**src/rtl/alu_fifo_sequencer_pkg.sv**
```systemverilog
// ============================================================================
// Module      : alu_seq_pkg
// Description : Shared state encoding, default widths and the watchdog
//               counter-width helper for the ALU/FIFO sequencer.
// Revision    : 1.0 - initial release
// ============================================================================
`default_nettype none

package alu_seq_pkg;

  localparam int unsigned NB_DATA_DEF        = 8;
  localparam int unsigned NB_OP_DEF          = 6;
  localparam int unsigned TIMEOUT_CYCLES_DEF = 1000000;

  typedef logic [2:0] state_t;

  localparam state_t WAIT_A  = 3'd0;
  localparam state_t WAIT_B  = 3'd1;
  localparam state_t WAIT_OP = 3'd2;
  localparam state_t EXEC    = 3'd3;
  localparam state_t PUSH    = 3'd4;
  localparam state_t GAP     = 3'd5;

  // Counter only has to reach n-1, so clog2(n) bits suffice.
  function automatic int unsigned cnt_width(input int unsigned n);
    return (n > 1) ? $clog2(n) : 1;
  endfunction

endpackage

`default_nettype wire

```
**src/rtl/alu_fifo_sequencer_if.sv**
```systemverilog
// ============================================================================
// Module      : alu_fifo_sequencer_if
// Description : Bundle of the RX FIFO, TX FIFO, ALU and status signals seen
//               by the sequencer (master) and its environment (slave).
// Revision    : 1.0 - initial release
// ============================================================================
`default_nettype none

interface alu_fifo_sequencer_if #(
  parameter int unsigned NB_DATA = alu_seq_pkg::NB_DATA_DEF,
  parameter int unsigned NB_OP   = alu_seq_pkg::NB_OP_DEF
);

  logic [NB_DATA-1:0] i_rx_data;
  logic               i_rx_empty;
  logic               o_rx_read;
  logic [NB_DATA-1:0] o_tx_data;
  logic               o_tx_write;
  logic               i_tx_full;
  logic [NB_DATA-1:0] o_alu_a;
  logic [NB_DATA-1:0] o_alu_b;
  logic [NB_OP-1:0]   o_alu_op;
  logic [NB_DATA-1:0] i_alu_result;
  logic               o_busy;
  logic               o_timeout;

  modport master (
    input  i_rx_data, i_rx_empty, i_tx_full, i_alu_result,
    output o_rx_read, o_tx_data, o_tx_write, o_alu_a, o_alu_b, o_alu_op,
           o_busy, o_timeout
  );

  modport slave (
    output i_rx_data, i_rx_empty, i_tx_full, i_alu_result,
    input  o_rx_read, o_tx_data, o_tx_write, o_alu_a, o_alu_b, o_alu_op,
           o_busy, o_timeout
  );

endinterface

`default_nettype wire

```
**src/rtl/alu_fifo_sequencer_watchdog.sv**
```systemverilog
// ============================================================================
// Module      : alu_seq_watchdog
// Description : Operand-wait watchdog; flags expiry when the RX FIFO has been
//               empty for TIMEOUT_CYCLES-1 cycles of a running wait.
// Revision    : 1.0 - initial release
// ============================================================================
`default_nettype none

module alu_seq_watchdog
  import alu_seq_pkg::*;
#(
  parameter int unsigned TIMEOUT_CYCLES = TIMEOUT_CYCLES_DEF
) (
  input  wire logic i_clk,
  input  wire logic i_rst,
  input  wire logic i_run,
  input  wire logic i_clear,
  input  wire logic i_rx_empty,
  output logic      o_expire
);

  localparam int unsigned    c_cnt_w = cnt_width(TIMEOUT_CYCLES);
  localparam logic [c_cnt_w-1:0] c_last = c_cnt_w'(TIMEOUT_CYCLES - 1);

  logic [c_cnt_w-1:0] cnt_q;
  logic [c_cnt_w-1:0] cnt_d;

  always_comb begin
    cnt_d = cnt_q;
    if (i_clear) begin
      cnt_d = '0;
    end else if (i_run && (cnt_q != c_last)) begin
      cnt_d = cnt_q + 1'b1;
    end
  end

  always_ff @(posedge i_clk) begin
    if (i_rst) begin
      cnt_q <= '0;
    end else begin
      cnt_q <= cnt_d;
    end
  end

  assign o_expire = i_run & i_rx_empty & (cnt_q == c_last);

endmodule

`default_nettype wire

```
**src/rtl/alu_fifo_sequencer.sv**
```systemverilog
// ============================================================================
// Module      : alu_fifo_sequencer
// Description : Pops A, B and opcode from the RX FIFO, runs them through the
//               ALU and pushes the result to the TX FIFO as a single strobe.
//               Optional operand-wait watchdog: define ALU_SEQ_TIMEOUT_EN.
// Revision    : 1.0 - initial release
// ============================================================================
`default_nettype none

module alu_fifo_sequencer
  import alu_seq_pkg::*;
#(
  parameter int unsigned NB_DATA        = NB_DATA_DEF,
  parameter int unsigned NB_OP          = NB_OP_DEF,
  parameter int unsigned TIMEOUT_CYCLES = TIMEOUT_CYCLES_DEF
) (
  input  wire logic             i_clk,
  input  wire logic             i_rst,
  alu_fifo_sequencer_if.master  bus
);

  state_t             state_q, state_d;
  logic [NB_DATA-1:0] a_q, a_d;
  logic [NB_DATA-1:0] b_q, b_d;
  logic [NB_OP-1:0]   op_q, op_d;
  logic [NB_DATA-1:0] res_q, res_d;
  logic               w_pop;
  logic               w_push;
  logic               w_expire;
  logic               w_waiting;

  assign w_waiting = (state_q == WAIT_B) || (state_q == WAIT_OP);

  always_comb begin
    state_d = state_q;
    a_d     = a_q;
    b_d     = b_q;
    op_d    = op_q;
    res_d   = res_q;
    w_pop   = 1'b0;
    w_push  = 1'b0;
    case (state_q)
      WAIT_A: begin
        if (!bus.i_rx_empty) begin
          w_pop   = 1'b1;
          a_d     = bus.i_rx_data;
          state_d = WAIT_B;
        end
      end
      WAIT_B: begin
        if (!bus.i_rx_empty) begin
          w_pop   = 1'b1;
          b_d     = bus.i_rx_data;
          state_d = WAIT_OP;
        end else if (w_expire) begin
          a_d     = '0;
          b_d     = '0;
          state_d = WAIT_A;
        end
      end
      WAIT_OP: begin
        if (!bus.i_rx_empty) begin
          w_pop   = 1'b1;
          op_d    = bus.i_rx_data[NB_OP-1:0];
          state_d = EXEC;
        end else if (w_expire) begin
          a_d     = '0;
          b_d     = '0;
          state_d = WAIT_A;
        end
      end
      EXEC: begin
        res_d   = bus.i_alu_result;
        state_d = PUSH;
      end
      PUSH: begin
        if (!bus.i_tx_full) begin
          w_push  = 1'b1;
          state_d = GAP;
        end
      end
      GAP:     state_d = WAIT_A;
      default: state_d = WAIT_A;
    endcase
  end

  always_ff @(posedge i_clk) begin
    if (i_rst) begin
      state_q <= WAIT_A;
      a_q     <= '0;
      b_q     <= '0;
      op_q    <= '0;
      res_q   <= '0;
    end else begin
      state_q <= state_d;
      a_q     <= a_d;
      b_q     <= b_d;
      op_q    <= op_d;
      res_q   <= res_d;
    end
  end

`ifdef ALU_SEQ_TIMEOUT_EN
  logic timeout_q;

  alu_seq_watchdog #(
    .TIMEOUT_CYCLES (TIMEOUT_CYCLES)
  ) u_watchdog (
    .i_clk      (i_clk),
    .i_rst      (i_rst),
    .i_run      (w_waiting),
    .i_clear    (w_pop | ~w_waiting),
    .i_rx_empty (bus.i_rx_empty),
    .o_expire   (w_expire)
  );

  // Pulse lands in the first WAIT_A cycle after the abort.
  always_ff @(posedge i_clk) begin
    if (i_rst) begin
      timeout_q <= 1'b0;
    end else begin
      timeout_q <= w_expire;
    end
  end

  assign bus.o_timeout = timeout_q;
`else
  logic unused_timeout_cfg;

  assign unused_timeout_cfg = ^{TIMEOUT_CYCLES, w_waiting};
  assign w_expire           = 1'b0;
  assign bus.o_timeout      = 1'b0;
`endif

  // Strobes are forced low for the whole reset cycle, not just after the edge.
  assign bus.o_rx_read  = w_pop & ~i_rst;
  assign bus.o_tx_write = w_push & ~i_rst;
  assign bus.o_tx_data  = res_q;
  assign bus.o_alu_a    = a_q;
  assign bus.o_alu_b    = b_q;
  assign bus.o_alu_op   = op_q;
  assign bus.o_busy     = (state_q != WAIT_A);

endmodule

`default_nettype wire

```
**src/flat_wrapper.sv**
```systemverilog
// flat-port wrapper written by rule: the top's interface ports become plain ports
module alu_fifo_sequencer_flat import alu_seq_pkg::*;
#(
  parameter int unsigned NB_DATA        = NB_DATA_DEF,
  parameter int unsigned NB_OP          = NB_OP_DEF,
  parameter int unsigned TIMEOUT_CYCLES = TIMEOUT_CYCLES_DEF
)
  (i_clk, i_rst, bus_i_rx_data, bus_i_rx_empty, bus_i_tx_full, bus_i_alu_result, bus_o_rx_read, bus_o_tx_data, bus_o_tx_write, bus_o_alu_a, bus_o_alu_b, bus_o_alu_op, bus_o_busy, bus_o_timeout);
  alu_fifo_sequencer_if #(.NB_DATA(NB_DATA), .NB_OP(NB_OP)) bus_i ();
  input  wire logic i_clk;
  input  wire logic i_rst;
  input wire logic [$bits(bus_i.i_rx_data)-1:0] bus_i_rx_data;
  input wire logic [$bits(bus_i.i_rx_empty)-1:0] bus_i_rx_empty;
  input wire logic [$bits(bus_i.i_tx_full)-1:0] bus_i_tx_full;
  input wire logic [$bits(bus_i.i_alu_result)-1:0] bus_i_alu_result;
  output wire logic [$bits(bus_i.o_rx_read)-1:0] bus_o_rx_read;
  output wire logic [$bits(bus_i.o_tx_data)-1:0] bus_o_tx_data;
  output wire logic [$bits(bus_i.o_tx_write)-1:0] bus_o_tx_write;
  output wire logic [$bits(bus_i.o_alu_a)-1:0] bus_o_alu_a;
  output wire logic [$bits(bus_i.o_alu_b)-1:0] bus_o_alu_b;
  output wire logic [$bits(bus_i.o_alu_op)-1:0] bus_o_alu_op;
  output wire logic [$bits(bus_i.o_busy)-1:0] bus_o_busy;
  output wire logic [$bits(bus_i.o_timeout)-1:0] bus_o_timeout;
  assign bus_i.i_rx_data = bus_i_rx_data;
  assign bus_i.i_rx_empty = bus_i_rx_empty;
  assign bus_i.i_tx_full = bus_i_tx_full;
  assign bus_i.i_alu_result = bus_i_alu_result;
  assign bus_o_rx_read = bus_i.o_rx_read;
  assign bus_o_tx_data = bus_i.o_tx_data;
  assign bus_o_tx_write = bus_i.o_tx_write;
  assign bus_o_alu_a = bus_i.o_alu_a;
  assign bus_o_alu_b = bus_i.o_alu_b;
  assign bus_o_alu_op = bus_i.o_alu_op;
  assign bus_o_busy = bus_i.o_busy;
  assign bus_o_timeout = bus_i.o_timeout;
  alu_fifo_sequencer #(.NB_DATA(NB_DATA), .NB_OP(NB_OP), .TIMEOUT_CYCLES(TIMEOUT_CYCLES)) u_core (.i_clk(i_clk), .i_rst(i_rst), .bus(bus_i));
endmodule
```
**config.mk**
```make
export PLATFORM = ihp-sg13g2
export DESIGN_NAME = alu_fifo_sequencer_flat
export DESIGN_NICKNAME = d
export VERILOG_FILES = /design/src/rtl/alu_fifo_sequencer_pkg.sv /design/src/rtl/alu_fifo_sequencer_if.sv /design/src/rtl/alu_fifo_sequencer_watchdog.sv /design/src/rtl/alu_fifo_sequencer.sv /design/src/flat_wrapper.sv
export SDC_FILE = /design/constraint.sdc
export NUM_CORES = 1
export LEC_CHECK = 0
export BUFFER_PORTS_ARGS = -buffer_cell sg13g2_buf_1
export CORE_MARGIN = 17
export CORE_UTILIZATION = 40
export DETAILED_ROUTE_END_ITERATION = 8
export PLACE_DENSITY_LB_ADDON = 0.25
export SYNTH_ARGS = -nofsm -noshare
export SYNTH_HDL_FRONTEND = slang
export SYNTH_SLANG_ARGS = --single-unit
```
**constraint.sdc**
```tcl
create_clock -name i_clk -period 1 [get_ports i_clk]
set_input_delay 0.15 -clock i_clk [delete_from_list [all_inputs] [get_ports i_clk]]
set_output_delay 0.15 -clock i_clk [all_outputs]
set_load 0.01 [all_outputs]
```
==> metrics.txt, run 1 <==
initial cell density of the core=42.78%; Inst Count DP=252; Worst R2R End=u_core.bus.o_alu_b[4]$_SDFFE_PP0P_; number of diodes=0; worst hold endpoint=u_core.bus.o_tx_data[6]$_SDFFE_PP0P_; Max Slew Vio Count=0; failing checks=setup timing; CP required=0.85 ns; status=complete, but fails checks; fill cell count=408; total of max-cap violations=0; most common cell after layout, fill and taps aside=buf_1; WL/cell=21.62 µm; Hold Path Class=in2reg; IO buf count=52; peak supply drop=5436 µV; Clock Skews=0.006340 ns; Arr. time, crit path=0.86 ns; vias=1392; crit-path cells=buf_8 -> or4_1 -> nor2_2 -> buf_2; post-place setup slack=0.07699 ns; startpoint types=flip-flop; origin of the critical flop-to-flop path=u_core.state_q[1]$_SDFFE_PP0P_; R2R setup slack=0.08 ns; post-route cell area=3676 µm²; final WL=5924 µm; Tapcells=0; Worst Setup End Kind=output port; DRT Pass-1 Iters=4; CTS root buf=buf_4; All-Layer GR Usage=6.170%; synthesized flop and latch total=33; Syn Area/Cell=17.29 µm²; master of the slowest instance on the critical path=or4_1; Max H-tree Level=3; unrepaired setup endpoints after global routing=true; fmax=992.3 MHz; Clock transition at path regs=0.04 ns; share of cells above drive strength 1=10.95%; final worst setup slack=-0.007712 ns; post-route ant nets=0; total CTS buffers=9; DIE HEIGHT=118.4 µm; combinational power share=8.0%; Slew @ Worst Pin=0.2302 ns; most frequent cells in the layout=buf_1 (65), a21oi_1 (33), tiehi (33); number of max-fanout violations in the final report=0; YS warnings=1; Pleak=195.4 nW; DIE WIDTH=118.4 µm; CTS tree=built; Seq/Total Area, Yosys=56.68%; Crit path largest cell delay=0.22 ns; post-synthesis cell type count=26; Post-DP Area=3418 µm²; HP Start=bus_i_alu_result[6]; Area Overhead vs Synth=28.88%; Sw Share=17.83%; worst-case clock buffer depth=2; Non-Filler Instances=274; cells after synthesis=165; Synth Cell Area=2852 µm²; drt initial violations=62; Worst Path Buf+Inv=2; nets@finish=289; io pins=54; GP Congestion=0.5087; Cell Pwr Density=753.9 nW/µm²; Reg2Reg Depth=5; largest net degree at the start of global routing=9; Final Hold Vio Count=0; area of the multi-input gates=1051 µm²; gr ovfl total=0; dpl hpwl=4584 µm; antenna violations before repair=0; internal power=2.277 mW; fin crit period=1.008 ns; CP delay by family, top=simple AND/OR/NAND/NOR gates; hold_buf cts=0; Clk pwr share=24.8%; residual DRC count=0; Metal2 WL=3032 µm; Die Area=14030 µm²; vias in the first global route=1509; Setup Viol. Count Final=1; FF/Latch Area=1622 µm²; switching power=0.4942 mW; Final Util=55.13%; Hold Path Stages=3; Rows=21; crit-path max FO=4; Sequential Power Share=67.2%; WL Metal4=139 µm; WL Metal3=2752 µm; Setup TNS=-0.007712 ns; worst skew pair latency=0.23 ns; first-pass GRT wire length=9360 µm; vias per cell=5.080; Crit Path Class=reg2out; final period utilization=100.8%; Max-slew headroom=90.82%; Core ar.=6668 µm²; CTS Sinks=33
==> through the flow <==
step / hold slack, ns / total power [mW]
2_1_floorplan: 0.2551 / 2.024
3_3_place_gp: 0.2829 / 2.090
3_5_place_dp: 0.2881 / 2.092
4_1_cts: 0.09568 / 2.791
5_1_grt: 0.08056 / 2.900
6_report: 0.1045 / 2.771
==> cell type report <==
cell class / count / area share [%]
Sequential cell: 33 / 44.13
Multi-Input combinational cell: 114 / 28.58
Timing Repair Buffer: 75 / 15.70
Tie cell: 34 / 6.713
Clock buffer: 9 / 3.554
Clock inverter: 7 / 1.037
Inverter: 2 / 0.2962
==> cell usage after synthesis (all sizes together) <==
| master | instances | area (µm²) |
|---|---|---|
| nand2 | 24 | 174.2 |
| or2 | 2 | 18.14 |
| dfrbpq | 33 | 1617 |
| a22oi | 1 | 10.85 |
| nor2b | 4 | 43.55 |
| a21oi | 33 | 299.4 |
| inv | 2 | 10.89 |
| nand3 | 22 | 199.6 |
| nor2 | 3 | 29.03 |
| nor4 | 2 | 32.66 |
| buf | 14 | 176.0 |
| nand2b | 3 | 27.22 |
| o21ai | 14 | 127.0 |
| tiehi | 1 | 7.258 |
| nor3 | 1 | 9.072 |
| or4 | 2 | 29.03 |
| and2 | 1 | 9.072 |
| tielo | 1 | 7.258 |
| nand3b | 1 | 12.70 |
| or3 | 1 | 12.70 |
==> power by group through the flow <==
| stage | clock (mW) | combinational, mW | sequential [mW] |
|---|---|---|---|
| 5_1_grt | 0.783 | 0.254 | 1.86 |
| 3_5_place_dp | 0 | 0.209 | 1.88 |
| 2_1_floorplan | 0 | 0.137 | 1.89 |
| 4_1_cts | 0.713 | 0.217 | 1.86 |
| 6_report | 0.687 | 0.223 | 1.86 |
| 3_3_place_gp | 0 | 0.208 | 1.88 |
==> tightest hold or removal path, cell delays in order <==
cell and delay (ns):
buf_1 0.05, nand3_1 0.04, a21oi_1 0.05
==> how the worst max path moves through the flow <==
stage	from	endpoint	slack (ns)	depth (start not counted)
final	u_core.state_q[1]$_SDFFE_PP0P_	bus_o_tx_write	-0.008	4
after global placement	u_core.state_q[0]$_SDFFE_PP0P_	u_core.bus.o_tx_data[4]$_SDFFE_PP0P_	0.1	5
after floorplan	u_core.state_q[0]$_SDFFE_PP0P_	u_core.bus.o_alu_a[0]$_SDFFE_PP0P_	0.17	4
after detailed placement	u_core.state_q[0]$_SDFFE_PP0P_	u_core.bus.o_tx_data[7]$_SDFFE_PP0P_	0.08	5
after CTS	u_core.state_q[1]$_SDFFE_PP0P_	bus_o_tx_write	-0.02	4
after global routing	u_core.state_q[1]$_SDFFE_PP0P_	bus_o_tx_write	-0.06	4
==> metal layers <==
metal	GRT usage [%]	share of wire [%]
Metal2	14.55	51
Metal4	0.3712	2.3
Metal5	0	0
Metal3	10.29	46
==> timing repair <==
action,CTS,global route
pin swaps,2,1
gates resized for setup,8,4
setup buffers,4,2
endpoints found under the setup margin,3,15
==> flip-flops by register name, summed over array words and instances, names as in the netlist <==
name / count
u_core.bus.o_alu_a: 8
u_core.bus.o_alu_b: 8
u_core.bus.o_tx_data: 8
u_core.bus.o_alu_op: 6
u_core.state_q: 3
==> logic make-up after synthesis <==
kind of cell | after synthesis | share of synthesized area, %
AO/OA/AOI/OAI | 48 | 15.33
buffers and inverters | 16 | 6.552
flip-flops | 33 | 56.68
other | 2 | 0.5089
AND/OR/NAND/NOR | 66 | 20.93
(Power assumes the default switching activity.)
==> run 2: changes to the inputs <==
- SYNTH_HIERARCHICAL: unset -> 1
==> run 2 against run 1 <==
The flow now finishes without violations. Largest cell class unchanged. Register-to-register slack worse by 0.04 ns. Worst hold slack worse by 0.0066 ns. Sequential power hardly changed. Largest power group unchanged.
==> metrics.txt, run 2 <==
peak supply drop=5352 µV (-1.6%); startpoint types=flip-flop; GP Congestion=0.5299 (+4.2%); DIE WIDTH=118.4 µm (unchanged); Clk pwr share=24.4% (-0.4 points); DIE HEIGHT=118.4 µm (unchanged); GR Layer Usage Metal2=15.93% (+1.4 points); Synth area leaders=dfrbpq_1 (57%), a21oi_1 (10%), nand3_1 (7.0%); YS warnings=4 (+3); number of max-fanout violations in the final report=0 (unchanged); Yosys top cell area share=56.68% (unchanged); Reg2Reg Depth=5 (unchanged); total CTS buffers=9 (unchanged); DRT Pass-1 Iters=4 (unchanged); io pins=54 (unchanged); Die Area=14030 µm² (unchanged); total of max-cap violations=0 (unchanged); Rows=21 (unchanged); post-synthesis cell type count=26 (unchanged); status=completed; most frequent cells in the layout=buf_1 (62), a21oi_1 (33), tiehi (33); R2R setup slack=0.04 ns (-0.04 ns); Worst R2R End=u_core/bus.o_alu_a[7]$_SDFFE_PP0P_; most common cell after layout, fill and taps aside=buf_1; initial cell density of the core=42.78% (unchanged); Pleak=192.6 nW (-1.4%); Non-Filler Instances=281 (+2.6%); HP Start=bus_i_alu_result[5]; commonest cells in the netlist=a21oi_1 (33), dfrbpq_1 (33), nand2_1 (24); Final Util=56.95% (+1.8 points); cells after synthesis=165 (unchanged); largest net degree at the start of global routing=9 (unchanged); WL Metal3=2735 µm (-0.62%); Syn Area/Cell=17.29 µm² (unchanged); drt initial violations=70 (+13%); fin crit period=0.9944 ns (-0.01330 ns); Slew @ Worst Pin=0.1846 ns (-0.04558 ns); first-pass GRT wire length=9612 µm (+2.7%); leading area contributor after synthesis=dfrbpq_1; CP required=0.85 ns (about the same); gr ovfl total=0 (unchanged); crit path launch=u_core/state_q[2]$_SDFFE_PP0P_; share of cells above drive strength 1=13.88% (+2.9 points); Synth Cell Area=2852 µm² (unchanged); most utilized layer in the global route result=Metal2; unrepaired setup endpoints after global routing=true; All-Layer GR Usage=6.236% (+0.066 points); Final Hold Vio Count=0 (unchanged); Arr. time, crit path=0.84 ns (-0.02 ns); Core ar.=6668 µm² (unchanged); residual DRC count=0 (unchanged); worst-case clock buffer depth=2 (unchanged); Seq/Total Area, Yosys=56.68% (unchanged); vias per cell=5.071 (-0.18%); fmax=1006 MHz (+1.3%); Setup Viol. Count Final=0 (-1); IO buf count=52 (unchanged); Tapcells=0 (unchanged); internal power=2.299 mW (+0.98%); Setup TNS=0 ns (+0.007712 ns); WL/cell=21.30 µm (-1.5%); antenna violations before repair=0 (unchanged); switching power=0.4982 mW (+0.81%); origin of the critical flop-to-flop path=u_core/state_q[2]$_SDFFE_PP0P_; combinational power share=9.1% (+1.1 points); final WL=5984 µm (+1.0%); Cell Pwr Density=736.7 nW/µm² (-2.3%); Max Slew Vio Count=0 (unchanged); Worst Setup End Kind=output port; CTS root buf=buf_4; Metal2 WL=3229 µm (+6.5%); Sequential Power Share=66.5% (-0.7 points); CTS tree=built; number of diodes=0 (unchanged); Max-slew headroom=92.64% (+1.8 points); CTS Sinks=33 (unchanged); Fin Hold WS=0.09787 ns (-0.006579 ns); fill cell count=380 (-6.9%); GR Layer Usage Metal4=0% (-0.37 points); Synth Flop Type=dfrbpq_1; final period utilization=99.44% (-1.3 points); Post-DP Area=3435 µm² (+0.48%); Hold Path Class=in2reg; Sw Share=17.81% (-0.025 points); Hold Path Stages=3 (unchanged); WL Metal4=19 µm (-86%); Area Overhead vs Synth=33.14%; vias in the first global route=1591 (+5.4%); worst hold endpoint=u_core/bus.o_tx_data[5]$_SDFFE_PP0P_; worst skew pair latency=0.22 ns (about the same); vias=1425 (+2.4%); post-route ant nets=0 (unchanged); dpl hpwl=4523 µm (-1.3%); Inst Count DP=253 (+0.40%); crit-path max FO=3 (-1); Clock transition at path regs=0.04 ns (about the same); Crit Path Class=reg2out; nets@finish=296 (+2.4%); post-route cell area=3798 µm² (+3.3%); synthesized flop and latch total=33 (unchanged); Max H-tree Level=3 (unchanged); grt Metal3 use=9.757% (-0.54 points); Clock Skews=0.005137 ns (-0.001203 ns)
-- run 2: cell counts after synthesis --
No cell type changed its count.
-- run 2: layer usage --
metal | vias to the layer above | share of wire [%]
Metal3 | 6 | 46
Metal2 | 629 | 54
Metal1 | 790 | -
Metal5 | - | 0
Metal4 | 0 | 0.32
-- run 2: cells by family after synthesis --
kind of cell / Yosys count / share of synthesized area (%)
buffers and inverters: 16 / 6.552
other: 2 / 0.5089
AND/OR/NAND/NOR: 66 / 20.93
flip-flops: 33 / 56.68
AO/OA/AOI/OAI: 48 / 15.33
-- run 2: worst max-delay path by stage --
stage / to / slack, ns / cells after the start
6_report: bus_o_tx_write / 0.006 / 4
5_1_grt: bus_o_tx_write / -0.08 / 4
4_1_cts: bus_o_tx_write / 0.0004 / 4
3_5_place_dp: u_core/bus.o_alu_b[7]$_SDFFE_PP0P_ / 0.08 / 5
3_3_place_gp: u_core/bus.o_alu_b[0]$_SDFFE_PP0P_ / 0.09 / 5
2_1_floorplan: u_core/bus.o_alu_a[7]$_SDFFE_PP0P_ / 0.17 / 4
-- run 2: through the flow --
step | power [mW] | setup slack (ns)
after global routing | 2.914 | -0.07728
after floorplan | 2.024 | 0.1719
after detailed placement | 2.096 | 0.08382
after CTS | 2.791 | 0.0003946
after global placement | 2.095 | 0.09077
final | 2.798 | 0.005587
-- run 2: final cells by class --
type                    count  area, µm²  share of cell area (%)
tie cells                  34      246.8                   6.498
clock inverters             7      38.10                   1.003
clock buffers               9      130.6                   3.440
multi-input cells         114       1049                   27.62
inverters                   2      10.89                  0.2867
flip-flops and latches     33       1622                   42.71
repair buffers             82      700.4                   18.44
-- run 2: worst max-delay path, stage by stage, from the launching register on --
cell	delay, ns
dfrbpq_2	0.20
inv_1	0.06
or4_1	0.23
nor2_2	0.05
buf_2	0.09
-- run 2: repair_timing --
action                                  CTS  global route
pin swaps                                 3             4
setup buffers                             6             6
hold buffers                              0             0
resized for setup                         5            15
endpoints found under the setup margin    3            18
-- run 2: power by group through the flow --
stage / Combinational (mW) / Clock, mW / Sequential, mW
2_1_floorplan: 0.137 / 0 / 1.89
3_3_place_gp: 0.214 / 0 / 1.88
3_5_place_dp: 0.214 / 0 / 1.88
4_1_cts: 0.229 / 0.704 / 1.86
5_1_grt: 0.287 / 0.767 / 1.86
6_report: 0.256 / 0.683 / 1.86
==> run 3: changes to the inputs <==
- CORE_UTILIZATION: 40 -> 46
- clock period: 1 -> 0.8 ns (I/O delays scaled with it)
==> run 3 against run 2 <==
The run now ends with setup timing unresolved. Sequential power grew 25%. Largest power group unchanged. Critical endpoint unchanged. Worst hold slack lost 0.025 ns. Clock skew about the same. Largest cell class unchanged.
==> metrics.txt, run 3 (synthesized netlist as in run 2, its figures left out) <==
status=complete, but fails checks; failing checks=setup timing; Final Hold Vio Count=0 (unchanged); fin crit period=0.9623 ns; Pleak=134.9 nW (-30%); drt initial violations=101 (+44%); total of max-cap violations=0 (unchanged); final worst setup slack=-0.1623 ns (-0.1679 ns); total power=3.589 mW (+28%); Crit Path Class=reg2out; final WL=6551 µm (+9.5%); vias=1545 (+8.4%); CTS tree=built; Max H-tree Level=3 (unchanged); Area Overhead vs Synth=48.66%; Setup Viol. Count Final=35 (+35); crit-path max FO=3 (unchanged); post-route cell area=4240 µm² (+12%); vias in the first global route=1529 (-3.9%); residual DRC count=0 (unchanged); Rows=20 (-4.8%); worst-case clock buffer depth=2 (unchanged); Tapcells=0 (unchanged); WL/cell=22.36 µm (+5.0%); WL Metal3=2785 µm (+1.8%); share of cells above drive strength 1=23.55% (+9.7 points); io pins=54 (unchanged); Worst Setup End Kind=output port; R2R setup slack=-0.13 ns (-0.17 ns); initial cell density of the core=48.22% (+5.4 points); Metal2 WL=3602 µm (+12%); DIE WIDTH=112.7 µm (-4.8%); DIE HEIGHT=112.7 µm (-4.8%); Slew @ Worst Pin=0.1720 ns (-0.01258 ns); FF/Latch Area=1622 µm² (unchanged); All-Layer GR Usage=6.971% (+0.73 points); number of diodes=0 (unchanged); gr ovfl total=0 (unchanged); crit path launch=u_core/state_q[1]$_SDFFE_PP0P_; worst skew pair latency=0.22 ns (about the same); WL Metal4=163 µm (+760%); Arr. time, crit path=0.84 ns (about the same); origin of the critical flop-to-flop path=u_core/state_q[1]$_SDFFE_PP0P_; unrepaired setup endpoints after global routing=true; Clock Skews=0.005411 ns (+0.0002742 ns); CP required=0.68 ns (-0.17 ns); largest net degree at the start of global routing=9 (unchanged); IO buf count=52 (unchanged); Post-DP Area=3627 µm² (+5.6%); Max-slew headroom=93.14% (+0.50 points); CTS root buf=buf_4; most frequent cells in the layout=buf_1 (64), tiehi (33), dfrbpq_1 (30); total CTS buffers=9 (unchanged); vias per cell=5.273 (+4.0%); post-route ant nets=0 (unchanged); dpl hpwl=4568 µm (+0.99%); most common cell after layout, fill and taps aside=buf_1; Max Slew Vio Count=0 (unchanged); number of max-fanout violations in the final report=0 (unchanged); CTS Sinks=33 (unchanged); Worst R2R End=u_core/bus.o_alu_a[1]$_SDFFE_PP0P_; Reg2Reg Depth=6 (+1); Core ar.=5915 µm² (-11%); Cell Pwr Density=846.4 nW/µm² (+15%); Clock transition at path regs=0.04 ns (about the same); GP Congestion=0.5304 (about the same); Inst Count DP=260 (+2.8%); DRT Pass-1 Iters=4 (unchanged); Die Area=12710 µm² (-9.4%); Non-Filler Instances=293 (+4.3%); Hold Path Class=in2reg; fill cell count=278 (-27%); peak supply drop=8527 µV (+59%); startpoint types=flip-flop; final period utilization=120.3%; area of the multi-input gates=1127 µm² (+7.4%); first-pass GRT wire length=9576 µm (-0.37%); nets@finish=308 (+4.1%); Setup crit end=bus_o_tx_write; antenna violations before repair=0 (unchanged); Setup TNS=-3.261 ns (-3.261 ns); fmax=1039 MHz
## run 3: area by class of cell
| class | count | share of cell area (%) |
|---|---|---|
| clock buffers | 9 | 3.081 |
| flip-flops and latches | 33 | 38.25 |
| tie cells | 34 | 5.819 |
| clock inverters | 7 | 0.8986 |
| inverters | 2 | 0.2995 |
| repair buffers | 94 | 25.07 |
| multi-input cells | 114 | 26.57 |
## run 3: per-stage QoR
step / utilization, % / setup slack [ns] / hold WS, ns
after floorplan: - / 0.006512 / 0.2258
after global placement: 61.32 / -0.01190 / 0.2808
after detailed placement: 61.32 / -0.05705 / 0.2833
after CTS: 66.56 / -0.1605 / 0.06455
after global routing: 71.69 / -0.2366 / 0.05891
final: 71.69 / -0.1623 / 0.07319
## run 3: worst min path at each step
stage,start,end,slack (ns),cells after the start
after floorplan,bus_i_rx_data[5],u_core/bus.o_alu_a[5]$_SDFFE_PP0P_,0.23,2
after global placement,u_core/bus.o_alu_a[5]$_SDFFE_PP0P_,u_core/bus.o_alu_a[5]$_SDFFE_PP0P_,0.28,2
final,bus_i_alu_result[4],u_core/bus.o_tx_data[4]$_SDFFE_PP0P_,0.07,3
after global routing,bus_i_rx_data[6],u_core/bus.o_alu_a[6]$_SDFFE_PP0P_,0.06,3
after CTS,bus_i_alu_result[4],u_core/bus.o_tx_data[4]$_SDFFE_PP0P_,0.06,3
after detailed placement,u_core/bus.o_alu_a[0]$_SDFFE_PP0P_,u_core/bus.o_alu_a[0]$_SDFFE_PP0P_,0.28,2
## run 3: power breakdown
group	switching, mW	internal [mW]
combinational	0.217	0.196
sequential	0.0220	2.31
clock	0.410	0.438
total	0.649	2.94
## run 3: critical path: stages, from the launching register on
cell and delay (ns):
dfrbpq_2 0.22, buf_8 0.09, or4_1 0.18, nor2_2 0.05, buf_2 0.08
## run 3: metal layers
layer | global-route usage [%] | vias up | part of all wire (%)
Metal1 | - | 813 | -
Metal2 | 18.11 | 696 | 55
Metal3 | 10.68 | 36 | 43
Metal4 | 0 | 0 | 2.5
Metal5 | 0 | - | 0
## run 3: what timing repair did
action | CTS | global route
pin swaps | 11 | 18
setup buffers | 11 | 10
setup endpoints to repair | 26 | 34
gates resized for setup | 17 | 35
hold buffers | 0 | 0
endpoints found under the hold margin | 0 | 0
